--- config.mk ---
export PLATFORM = ihp-sg13g2
export DESIGN_NAME = ksa_pipe_adder
export DESIGN_NICKNAME = d
export VERILOG_FILES = /design/src/rtl/ksa_pkg.sv /design/src/rtl/ksa_segment.sv /design/src/rtl/ksa_pipe_adder.sv
export SDC_FILE = /design/constraint.sdc
export NUM_CORES = 1
export LEC_CHECK = 0
export BUFFER_PORTS_ARGS = -buffer_cell sg13g2_buf_2
export CAP_MARGIN = 20
export CORE_MARGIN = 25
export CORE_UTILIZATION = 53
export DETAILED_ROUTE_END_ITERATION = 8
export PLACE_DENSITY = 0.8
export SLEW_MARGIN = 5
export SYNTH_ARGS = -nofsm -noshare
export SYNTH_HDL_FRONTEND = slang
export SYNTH_SLANG_ARGS = --single-unit
--- constraint.sdc ---
create_clock -name clk -period 1.3 [get_ports clk]
set_input_delay 0.065 -clock clk [delete_from_list [all_inputs] [get_ports clk]]
set_output_delay 0.065 -clock clk [all_outputs]
set_load 0.02 [all_outputs]
--- src/rtl/ksa_pkg.sv ---
`default_nettype none
// ============================================================================
// Module      : ksa_pkg
// Description : Shared constants, generate/propagate type and helpers for the
//               pipelined Kogge-Stone adder/subtractor.
// Revision    : 1.0 - initial release
// ============================================================================
package ksa_pkg;

    localparam logic OP_ADD = 1'b0;
    localparam logic OP_SUB = 1'b1;

    typedef struct packed {
        logic g;
        logic p;
    } gp_t;

    function automatic int nseg(input int width, input int seg_w);
        return width / seg_w;
    endfunction

    // Prefix operator: hi covers the more significant span.
    function automatic gp_t gp_merge(input gp_t hi, input gp_t lo);
        gp_t r;
        r.g = hi.g | (hi.p & lo.g);
        r.p = hi.p & lo.p;
        return r;
    endfunction

endpackage
`default_nettype wire

--- src/rtl/ksa_segment.sv ---
`default_nettype none
// ============================================================================
// Module      : ksa_segment
// Description : Combinational SEG_W-bit Kogge-Stone adder with carry-in and
//               carry-into-MSB output.
// Revision    : 1.0 - initial release
// ============================================================================
module ksa_segment
    import ksa_pkg::*;
#(
    parameter int SEG_W = 8
) (
    input  logic [SEG_W-1:0] a,
    input  logic [SEG_W-1:0] b,
    input  logic             ci,
    output logic [SEG_W-1:0] s,
    output logic             co,
    output logic             c_msb
);

    localparam int c_lvls = $clog2(SEG_W);

    gp_t              w_gp0 [SEG_W];
    gp_t              w_gpf [SEG_W];
    logic [SEG_W:0]   w_c;

    for (genvar i = 0; i < SEG_W; i++) begin : g_bit
        assign w_gp0[i] = '{g: a[i] & b[i], p: a[i] ^ b[i]};
    end

    for (genvar l = 0; l < c_lvls; l++) begin : g_lvl
        localparam int c_dist = 1 << l;
        gp_t w_prev [SEG_W];
        gp_t w_gp   [SEG_W];

        if (l == 0) begin : g_first
            assign w_prev = w_gp0;
        end else begin : g_next
            assign w_prev = g_lvl[l-1].w_gp;
        end

        for (genvar i = 0; i < SEG_W; i++) begin : g_node
            if (i >= c_dist) begin : g_merge
                assign w_gp[i] = gp_merge(w_prev[i], w_prev[i-c_dist]);
            end else begin : g_pass
                assign w_gp[i] = w_prev[i];
            end
        end
    end

    if (c_lvls == 0) begin : g_flat
        assign w_gpf = w_gp0;
    end else begin : g_tree
        assign w_gpf = g_lvl[c_lvls-1].w_gp;
    end

    // Group terms span bit 0..i, so the segment carry-in folds in once here.
    assign w_c[0] = ci;
    for (genvar i = 0; i < SEG_W; i++) begin : g_sum
        assign w_c[i+1] = w_gpf[i].g | (w_gpf[i].p & ci);
        assign s[i]     = w_gp0[i].p ^ w_c[i];
    end

    assign co    = w_c[SEG_W];
    assign c_msb = w_c[SEG_W-1];

endmodule
`default_nettype wire

--- src/rtl/ksa_pipe_adder.sv ---
`default_nettype none
// ============================================================================
// Module      : ksa_pipe_adder
// Description : Pipelined segmented Kogge-Stone adder/subtractor, one segment
//               per stage, with valid/ready handshake and backpressure.
// Revision    : 1.0 - initial release
// ============================================================================
module ksa_pipe_adder
    import ksa_pkg::*;
#(
    parameter int WIDTH = 48,
    parameter int SEG_W = 8
) (
    input  logic             clk,
    input  logic             rst,
    input  logic             in_valid,
    output logic             in_ready,
    input  logic [WIDTH-1:0] a,
    input  logic [WIDTH-1:0] b,
    input  logic             ci,
    input  logic             sub,
    output logic             out_valid,
    input  logic             out_ready,
    output logic [WIDTH-1:0] s,
    output logic             co,
    output logic             ovf
);

    localparam int c_nseg = nseg(WIDTH, SEG_W);

    if ((WIDTH % SEG_W) != 0 || WIDTH < SEG_W) begin : g_bad_cfg
        $error("ksa_pipe_adder: WIDTH must be a non-zero multiple of SEG_W");
    end

    logic             w_advance;
    logic [WIDTH-1:0] w_b_eff;
    logic             w_ci_eff;

    assign w_advance = !out_valid || out_ready;
    assign in_ready  = w_advance;
    assign w_b_eff   = (sub == OP_SUB) ? ~b : b;
    assign w_ci_eff  = (sub == OP_SUB) ? ~ci : ci;

    for (genvar k = 0; k < c_nseg; k++) begin : g_stage
        localparam int c_in_w = (c_nseg - k) * SEG_W;
        localparam int c_s_w  = (k + 1) * SEG_W;

        logic [c_in_w-1:0] w_a_in;
        logic [c_in_w-1:0] w_b_in;
        logic              w_ci_in;
        logic              w_vld_in;
        logic [SEG_W-1:0]  w_sum;
        logic              w_co;
        logic              w_cmsb;
        logic [c_s_w-1:0]  w_s_nxt;
        logic              r_vld;
        logic              r_cy;
        logic [c_s_w-1:0]  r_s;

        ksa_segment #(
            .SEG_W (SEG_W)
        ) u_seg (
            .a     (w_a_in[SEG_W-1:0]),
            .b     (w_b_in[SEG_W-1:0]),
            .ci    (w_ci_in),
            .s     (w_sum),
            .co    (w_co),
            .c_msb (w_cmsb)
        );

        if (k == 0) begin : g_head
            assign w_a_in   = a;
            assign w_b_in   = w_b_eff;
            assign w_ci_in  = w_ci_eff;
            assign w_vld_in = in_valid;
            assign w_s_nxt  = w_sum;
        end else begin : g_body
            assign w_a_in   = g_stage[k-1].g_skew.r_a_hi;
            assign w_b_in   = g_stage[k-1].g_skew.r_b_hi;
            assign w_ci_in  = g_stage[k-1].r_cy;
            assign w_vld_in = g_stage[k-1].r_vld;
            // Finished lower segments ride along so s leaves the pipe whole.
            assign w_s_nxt  = {w_sum, g_stage[k-1].r_s};
        end

        always_ff @(posedge clk or negedge rst) begin
            if (!rst) begin
                r_vld <= 1'b0;
                r_cy  <= 1'b0;
                r_s   <= '0;
            end else if (w_advance) begin
                r_vld <= w_vld_in;
                r_cy  <= w_co;
                r_s   <= w_s_nxt;
            end
        end

        if (k < c_nseg - 1) begin : g_skew
            localparam int c_hi_w = c_in_w - SEG_W;
            logic [c_hi_w-1:0] r_a_hi;
            logic [c_hi_w-1:0] r_b_hi;
            logic              w_unused_cmsb;

            assign w_unused_cmsb = w_cmsb;

            always_ff @(posedge clk or negedge rst) begin
                if (!rst) begin
                    r_a_hi <= '0;
                    r_b_hi <= '0;
                end else if (w_advance) begin
                    r_a_hi <= w_a_in[c_in_w-1:SEG_W];
                    r_b_hi <= w_b_in[c_in_w-1:SEG_W];
                end
            end
        end else begin : g_tail
            logic r_ovf;

            always_ff @(posedge clk or negedge rst) begin
                if (!rst) begin
                    r_ovf <= 1'b0;
                end else if (w_advance) begin
                    r_ovf <= w_cmsb ^ w_co;
                end
            end
        end
    end

    assign out_valid = g_stage[c_nseg-1].r_vld;
    assign s         = g_stage[c_nseg-1].r_s;
    assign co        = g_stage[c_nseg-1].r_cy;
    assign ovf       = g_stage[c_nseg-1].g_tail.r_ovf;

endmodule
`default_nettype wire

# Word level (Yosys, flattened, before mapping)
# Cells that the tools add are included.
[op_classes]
n_reduce_logical = 2
bitwise = 549
mux = 2
[op_table]
columns = ["cell", "n"]
rows = [
  ["1-bit AND", 300],
  ["1-bit bitwise OR", 150],
  ["1-bit bitwise XOR", 97],
  ["48-bit 2-to-1 mux", 1],
  ["48-bit inverter", 1],
  ["1-bit logical NOT", 1],
  ["1-bit logical OR", 1],
  ["1-bit 2-to-1 mux", 1],
  ["1-bit inverter", 1],
]
[totals]
wordCells = 582
out_inout_bits = 52
in_bits = 102
regBits = 421

# Depth between registers and ports, before layout
# Gate-level depths: netlist of the first run.
[depth]
word_depth = 10
ltp_mapped = 10
depth_no_buf = 8

# Modules after synthesis
# A second synthesis of the first run with hierarchy kept.
[hier_totals]
cells_unflattened = 1294
hier_area_um2 = 34814.0
[modules_own_cells]
columns = ["module", "seq_area_each_um2", "cells_per_inst", "area_each_um2", "instances"]
rows = [
  ["ksa_pipe_adder", 20624.3, 946, 31080.7, 1],
  ["ksa_segment", 0.0, 58, 622.2, 6],
]

# Worst setup path before layout of the first run
# No wires, ideal clock.
[synth_timing]
kind = "register to register"
from = "register g_stage[4].g_skew.r_a_hi[1]"
to = "register g_stage[5].r_s[47] (netlist: s[47])"
synth_period_minus_slack_ns = 1.308
t_arrival_ns = 1.179
stages_incl_launch_ff = 11
n_path_buf = 2
path_slack_ns = -0.008
required_ns = 1.171
setup_time_ns = 0.129
cell_sequence = "dfrbpq_1 > buf_8 > nor3_1 > or3_1 > o21ai_1 > a21oi_2 > a221oi_1 > or2_1 > buf_4 > xnor2_1 > a21oi_1"
[synth_via]
elab_chain_len = 8
word_cells_on_any_way = 14
cone_classes = "14 x bitwise"
[synth_lines]
columns = ["element", "line_no", "source"]
rows = [
  ["from (decl)", "ksa_pipe_adder.sv:100", "logic [c_hi_w-1:0] r_a_hi;"],
  ["from (signal assigned)", "ksa_pipe_adder.sv:111", "r_a_hi <= w_a_in[c_in_w-1:SEG_W];"],
  ["1-bit AND / 1-bit bitwise XOR (equally long branches)", "ksa_segment.sv:28", "assign w_gp0[i] = '{g: a[i] & b[i], p: a[i] ^ b[i]};"],
  ["1-bit AND, on equally long branches", "ksa_pkg.sv:25, ksa_pkg.sv:26", ""],
  ["1-bit bitwise OR / 1-bit AND (equally long branches)", "ksa_pkg.sv:25", "r.g = hi.g | (hi.p & lo.g);"],
  ["1-bit bitwise OR", "ksa_pkg.sv:25", ""],
  ["1-bit AND", "ksa_pkg.sv:25", ""],
  ["1-bit bitwise OR", "ksa_pkg.sv:25", ""],
  ["1-bit bitwise OR (*)", "ksa_segment.sv:60", "assign w_c[i+1] = w_gpf[i].g | (w_gpf[i].p & ci);"],
  ["1-bit bitwise XOR (*)", "ksa_segment.sv:61", "assign s[i] = w_gp0[i].p ^ w_c[i];"],
  ["to (signal assigned)", "ksa_pipe_adder.sv:94", "r_s <= w_s_nxt;"],
  ["to (decl)", "ksa_pipe_adder.sv:58", "logic [c_s_w-1:0] r_s;"],
]
# Mark *: on every way between the ends. The rest lies on a longest branch, timed or not.
# A chain may end at the register's enable or synchronous reset.

# Worst setup path after layout of the first run
[layout_timing]
from = "register g_stage[4].g_skew.r_b_hi[0]"
to = "register g_stage[5].r_cy (netlist: co)"
[layout_via]
elab_chain_len = 8
word_cells_on_any_way = 13
cone_classes = "13 x bitwise"
[layout_lines]
columns = ["element", "line_no", "source"]
rows = [
  ["from (decl)", "ksa_pipe_adder.sv:101", "logic [c_hi_w-1:0] r_b_hi;"],
  ["from (signal assigned)", "ksa_pipe_adder.sv:112", "r_b_hi <= w_b_in[c_in_w-1:SEG_W];"],
  ["1-bit AND", "ksa_segment.sv:28", ""],
  ["1-bit AND", "ksa_pkg.sv:25", ""],
  ["1-bit bitwise OR", "ksa_pkg.sv:25", ""],
  ["1-bit AND", "ksa_pkg.sv:25", ""],
  ["1-bit bitwise OR", "ksa_pkg.sv:25", ""],
  ["1-bit AND", "ksa_pkg.sv:25", ""],
  ["1-bit bitwise OR", "ksa_pkg.sv:25", ""],
  ["1-bit bitwise OR (*)", "ksa_segment.sv:60", ""],
  ["to (signal assigned)", "ksa_pipe_adder.sv:93", "r_cy <= w_co;"],
  ["to (decl)", "ksa_pipe_adder.sv:57", "logic r_cy;"],
]
# Marks and branches as above.

==> results.json, run 1 <==
{
  "setup_viol": 18,
  "relSlewSlack_pct": 88.2,
  "drive_gt1_share_pct": 18.6,
  "antenna_cells": 0,
  "wl_um": 55200,
  "violations": "setup timing",
  "min_path_cells": 4,
  "num_vias": 12127,
  "period_minus_slack_ps": 1430,
  "fin_crit_sh_pct": 110,
  "skew_ps": 12.5,
  "grt_first_pass_wirelength_um": 86800,
  "crit_fanout": 4,
  "syn_avg_cell_area_um2": 23.0,
  "die_area_um2": 90900,
  "clk_pin_slew_ps": 30,
  "hold_end": "g_stage[0].r_s[0]$_DFFE_PN0P_",
  "worst_ep_required_time_ps": 1510,
  "initial_core_util_pct": 53.5,
  "htree_levels": 3,
  "cts_root_buf": "buf_8",
  "synth.area.top_cells": "dfrbpq_1 (62%), mux2_1 (17%), xnor2_1 (4.6%), o21ai_1 (2.8%), nand2_1 (2.5%)",
  "n_tap_cell": 0,
  "grt_pass1_vias": 12981,
  "final_hold_viol_count": 0,
  "io_buffers": 153,
  "mostFrequentLayoutCells": "dfrbpq_1 (405), mux2_1 (318), buf_1 (223)",
  "wl_per_cell_um": 27.7,
  "n_fill_cell": 2670,
  "core_area_um2": 62600,
  "arrival_ps": 1650,
  "place_ws_ps": -185,
  "netlist_area_um2": 33500,
  "r2r_end": "co$_DFFE_PN0P_",
  "mostFrequentLayoutCell": "dfrbpq_1",
  "io_pins": 154,
  "tritoncts": "built",
  "row_count": 66,
  "setup.worst_path.end_class": "register",
  "ys_warn_count": 1,
  "cts_buffers": 62,
  "yosysSeqAreaShare_pct": 61.5,
  "max-clock-path-buffers": 3,
  "finalNetCount": 2092,
  "pwr_density_cell_nw_per_um2": 1250,
  "fmaxAchievable_ghz": 0.698,
  "synth_ff_type": "dfrbpq_1",
  "synth_cell_type_count": 31,
  "hp-class": "primary input to register",
  "tns_ps": -1260,
  "gp_congestion": 0.490,
  "tightest_slew_ps": 297,
  "cts.sinks": 421,
  "criticalPathCategory": "register to register",
  "vdd_drop_max_v": 0.0360,
  "via_per_inst": 6.09,
  "drtPass1Iterations": 4,
  "final.setup.worst_slack_ps": -134,
  "drc_errors": 0,
  "clock_latency_ps": 340,
  "grt_overflow": 0,
  "maxCapViolCount": 0,
  "worstSetupStartpointType": "register",
  "dr_wl_metal3_um": 24400,
  "status": "complete, but fails checks",
  "ant_nets": 0,
  "antenna_found_initial": 0,
  "die_w_um": 302,
  "hold_start": "b[0]",
  "drtIter0Drc": 525,
  "rsz0062_at_grt": "yes",
  "ff2ff_path_depth": 8,
  "p_total_w": 0.0517,
  "dr_wl_metal4_um": 1200,
  "synth_top_area_share_pct": 61.5,
  "syn_to_final_growth_pct": 23.3,
  "syn_nets": 1562,
  "synthCells": 1460,
  "rrSetupSlack_ps": -130,
  "grt_max_degree": 9,
  "place_hpwl_um": 40500,
  "r2r-start": "g_stage[4].g_skew.r_b_hi[0]$_DFFE_PN0P_",
  "synth-seq-cells": 421,
  "final-max-slew-violation-count": 0,
  "drv_fanout": 0,
  "drt-metal2-wl_um": 29600,
  "grt_usage_pct": 7.92,
  "p_leak_nw": 1710,
  "synth_top_cell_by_area": "dfrbpq_1",
  "die_h_um": 302
}
-- registers in the layout, indices dropped and copies added, names as in the netlist --
register,flops
g_stage.g_skew.r_a_hi,120
g_stage.g_skew.r_b_hi,120
g_stage.r_s,120
s,48
g_stage.r_cy,5
g_stage.r_vld,5
co,1
out_valid,1
ovf,1
-- worst max-delay path, cell delays in order (launching register included) --
cell	delay [ps]
dfrbpq_2	180
a21o_1	130
a221oi_1	190
o21ai_1	170
a221oi_1	200
nor3_1	80
or2_1	160
o21ai_1	130
a22oi_1	70
-- worst max path at each step --
stage	from	end	slack (ps)
after floorplan	g_stage[4].g_skew.r_a_hi[1]$_DFFE_PN0P_	s[47]$_DFFE_PN0P_	-8
after global placement	g_stage[0].r_cy$_DFFE_PN0P_	g_stage[1].r_cy$_DFFE_PN0P_	-70
after detailed placement	g_stage[0].r_cy$_DFFE_PN0P_	g_stage[1].r_s[14]$_DFFE_PN0P_	-180
after CTS	g_stage[0].g_skew.r_b_hi[0]$_DFFE_PN0P_	g_stage[1].r_s[15]$_DFFE_PN0P_	-130
after global routing	g_stage[4].g_skew.r_a_hi[2]$_DFFE_PN0P_	s[47]$_DFFE_PN0P_	-210
final	g_stage[4].g_skew.r_b_hi[0]$_DFFE_PN0P_	co$_DFFE_PN0P_	-130
-- Yosys cell counts, types with 8 or more instances --
library cell	number
dfrbpq_1	421
o21ai_1	105
xnor2_1	107
nand3_1	8
nor3_1	17
a21oi_1	44
buf_8	8
inv_1	24
nand2b_1	15
nand2_1	117
a221oi_1	19
nor2_1	73
a22oi_1	12
buf_1	74
xor2_1	34
mux2_1	318
and2_1	13
-- routing by layer --
layer	up-vias	GRT usage, %	share of wire, %
Metal1	6431	-	-
Metal4	0	0.232	2.2
Metal3	164	12.7	44
Metal5	-	0	0
Metal2	5532	19.5	54
-- final cells by class --
type	count	area (µm²)	share of cell area, %
multi-input combinational	923	12100	29.2
timing repair buffer	557	5700	13.8
inverter	25	145	0.351
clock buffer	66	2780	6.71
sequential	421	20700	49.9
-- metrics by stage --
step                      instance area (µm²)  std cells  hold WS, ps  utilization [%]
after global placement                  36700       1799          255             58.5
final                                   41400       1992         46.4             66.0
after detailed placement                36700       1800          255             58.6
after floorplan                         33500       1460          162                -
after global routing                    41400       1992         14.0             66.0
after CTS                               41200       1984         3.48             65.8
-- power breakdown --
group / switching, W / internal (W)
Combinational: 0.00560 / 0.00743
Clock: 0.00359 / 0.00677
Sequential: 0.00253 / 0.0258
-- cells by family (layout without fill, tap and decap cells) --
group	count (synthesis)	after routing	synth area share, %
buffers and inverters	116	648	2.93
AO/OA/AOI/OAI	187	187	5.51
AND/OR/NAND/NOR	277	277	6.73
flip-flops	421	421	61.5
multiplexers	318	318	17.2
XOR/XNOR	141	141	6.10
-- what timing repair did --
item	4_1_cts	5_1_grt
hold endpoints to repair	82	0
hold buffers	82	0
setup endpoints to repair	25	25
pin swaps	41	42
gates resized for setup	33	22
setup buffers	36	17
(Power assumes the default switching activity.)
==> run 2, diff against run 1 <==
- BUFFER_PORTS_ARGS: -buffer_cell sg13g2_buf_2 -> default
- CORE_UTILIZATION: 53 -> 56
- DONT_BUFFER_PORTS: default -> 1
==> results.json, run 2 (same netlist as run 1, synthesis figures left out) <==
{
  "pwr_density_cell_nw_per_um2": 1300,
  "worst_ep_required_time_ps": 1490,
  "power.share.clock_pct": 20.4,
  "clock_latency_ps": 330,
  "initial_core_util_pct": 56.8,
  "grt_first_pass_wirelength_um": 79800,
  "vdd_drop_max_v": 0.0158,
  "row_count": 64,
  "via_per_inst": 6.55,
  "criticalPathCategory": "register to register",
  "drc_errors": 0,
  "intPower_w": 0.0393,
  "final-max-slew-violation-count": 0,
  "num_vias": 11245,
  "rsz0062_at_grt": "yes",
  "sw_frac_of_total_pct": 22.2,
  "fin_crit_sh_pct": 112,
  "worstSetupStartpointType": "register",
  "power_frac_seq_pct": 57.3,
  "mostFrequentLayoutCells": "dfrbpq_1 (407), mux2_1 (318), buf_1 (123)",
  "ant_nets": 0,
  "relSlewSlack_pct": 53.4,
  "wl_um": 51700,
  "cts_root_buf": "buf_8",
  "tightest_slew_ps": 1170,
  "fmaxAchievable_ghz": 0.687,
  "final.setup.worst_slack_ps": -156,
  "skew_ps": 13.5,
  "tritoncts": "built",
  "drv_fanout": 0,
  "io_pins": 154,
  "clk_pin_slew_ps": 30,
  "postLayoutCoreUtil_pct": 66.1,
  "setup.worst_path.end_class": "register",
  "finalNetCount": 1818,
  "maxCapViolCount": 0,
  "io_buffers": 0,
  "grt_pass1_vias": 11649,
  "final_hold_viol_count": 54,
  "drt-metal2-wl_um": 27900,
  "period_minus_slack_ps": 1460,
  "crit_fanout": 3,
  "holdWs_ps": -105,
  "dr_wl_metal3_um": 22900,
  "arrival_ps": 1650,
  "syn_to_final_growth_pct": 16.2,
  "grt_usage_pct": 7.64,
  "core_area_um2": 59000,
  "max-clock-path-buffers": 3,
  "gp_congestion": 0.494,
  "antenna_cells": 0,
  "grt_overflow": 0,
  "htree_levels": 3,
  "drtIter0Drc": 704,
  "n_tap_cell": 0,
  "power_switching_w": 0.0112,
  "antenna_found_initial": 0,
  "mostFrequentLayoutCell": "dfrbpq_1",
  "p_leak_nw": 1610,
  "die_area_um2": 86800,
  "comb_power_share_pct": 22.3,
  "place_ws_ps": -199,
  "wl_per_cell_um": 30.1,
  "drtPass1Iterations": 5,
  "status": "complete, but fails checks",
  "die_w_um": 295,
  "reg_top3": "g_stage.g_skew.r_a_hi x120, g_stage.g_skew.r_b_hi x120, g_stage.r_s x120",
  "setup_viol": 16,
  "cts_buffers": 62,
  "hp-class": "primary input to asynchronous set/reset pin",
  "cts.sinks": 421,
  "dp_cells": 1531,
  "place_hpwl_um": 34400,
  "drive_gt1_share_pct": 10.3,
  "stdcell_count": 1718,
  "violations": "hold timing, setup timing",
  "grt_max_degree": 422,
  "die_h_um": 295,
  "dr_wl_metal4_um": 906
}
run 2: cell count changes in the layout (fill, tap and decap cells not counted), moves of 2 or more:
| cell | change |
|---|---|
| dfrbpq_2 | -2 |
| buf_2 | -178 |
| dfrbpq_1 | +2 |
| dlygate4sd3_1 | +14 |
| nor2_1 | +2 |
| buf_1 | -100 |
| nor2_2 | -2 |
| buf_8 | -8 |
run 2: critical path, stage by stage, from the launching register on:
cell and delay, ps:
dfrbpq_2 200, a21oi_2 70, o21ai_1 210, nand2b_2 130, a221oi_1 180, buf_2 140, nor4_2 60, o21ai_1 90
a221oi_1 100, nor3_1 130
run 2: routing by layer:
layer,global-route usage [%],share of wire (%),up-vias
Metal5,0,0,-
Metal3,12.2,44,175
Metal4,0.0449,1.8,0
Metal2,19.0,54,5183
Metal1,-,-,5887
run 2: final cells by class:
type                       count  area [µm²]
sequential                   421       20600
fill                        2425       20000
clock buffer                  66        2780
inverter                      25         142
multi-input combinational    923       12100
timing repair buffer         283        3340
run 2: timing repair:
item	CTS	global route
setup buffers	18	12
hold buffers	95	1
resized for setup	35	19
endpoints found under the setup margin	72	33
pin swaps	48	32
hold endpoints to repair	87	1
run 2: per-stage QoR:
| stage | hold WS [ps] | TNS [ps] | total power (W) | instance area [µm²] |
|---|---|---|---|---|
| after global routing | 6.69 | -3230 | 0.0528 | 39000 |
| after global placement | 195 | -291 | 0.0389 | 34200 |
| after CTS | 4.58 | -539 | 0.0504 | 38800 |
| final | -105 | -1290 | 0.0505 | 39000 |
| after floorplan | 162 | -7.59 | 0.0364 | 33500 |
| after detailed placement | 195 | -4890 | 0.0395 | 34200 |
run 2: path summary, 6_finish.rpt:
check / start / endpoint / slack (ps) / cells after the start
hold / removal: rst / g_stage[2].g_skew.r_b_hi[23]$_DFFE_PN0P_ / -110 / 0
max in group asynchronous: rst / g_stage[2].g_skew.r_a_hi[22]$_DFFE_PN0P_ / 580 / 0
min in group clk: sub / g_stage[0].g_skew.r_b_hi[8]$_DFFE_PN0P_ / -70 / 2
setup / recovery: g_stage[0].g_skew.r_b_hi[0]$_DFFE_PN0P_ / g_stage[1].r_cy$_DFFE_PN0P_ / -160 / 9
hold reg to reg: g_stage[0].g_skew.r_b_hi[31]$_DFFE_PN0P_ / g_stage[0].g_skew.r_b_hi[31]$_DFFE_PN0P_ / 280 / 2
setup reg to reg: g_stage[0].g_skew.r_b_hi[0]$_DFFE_PN0P_ / g_stage[1].r_cy$_DFFE_PN0P_ / -160 / 9
run 2: power by group through the flow:
stage	registers (W)	clock network (W)	logic, W
after floorplan	0.0278	0	0.00855
after global placement	0.0289	0	0.0100
after detailed placement	0.0291	0	0.0104
after CTS	0.0290	0.0104	0.0110
after global routing	0.0296	0.0109	0.0123
final	0.0289	0.0103	0.0113
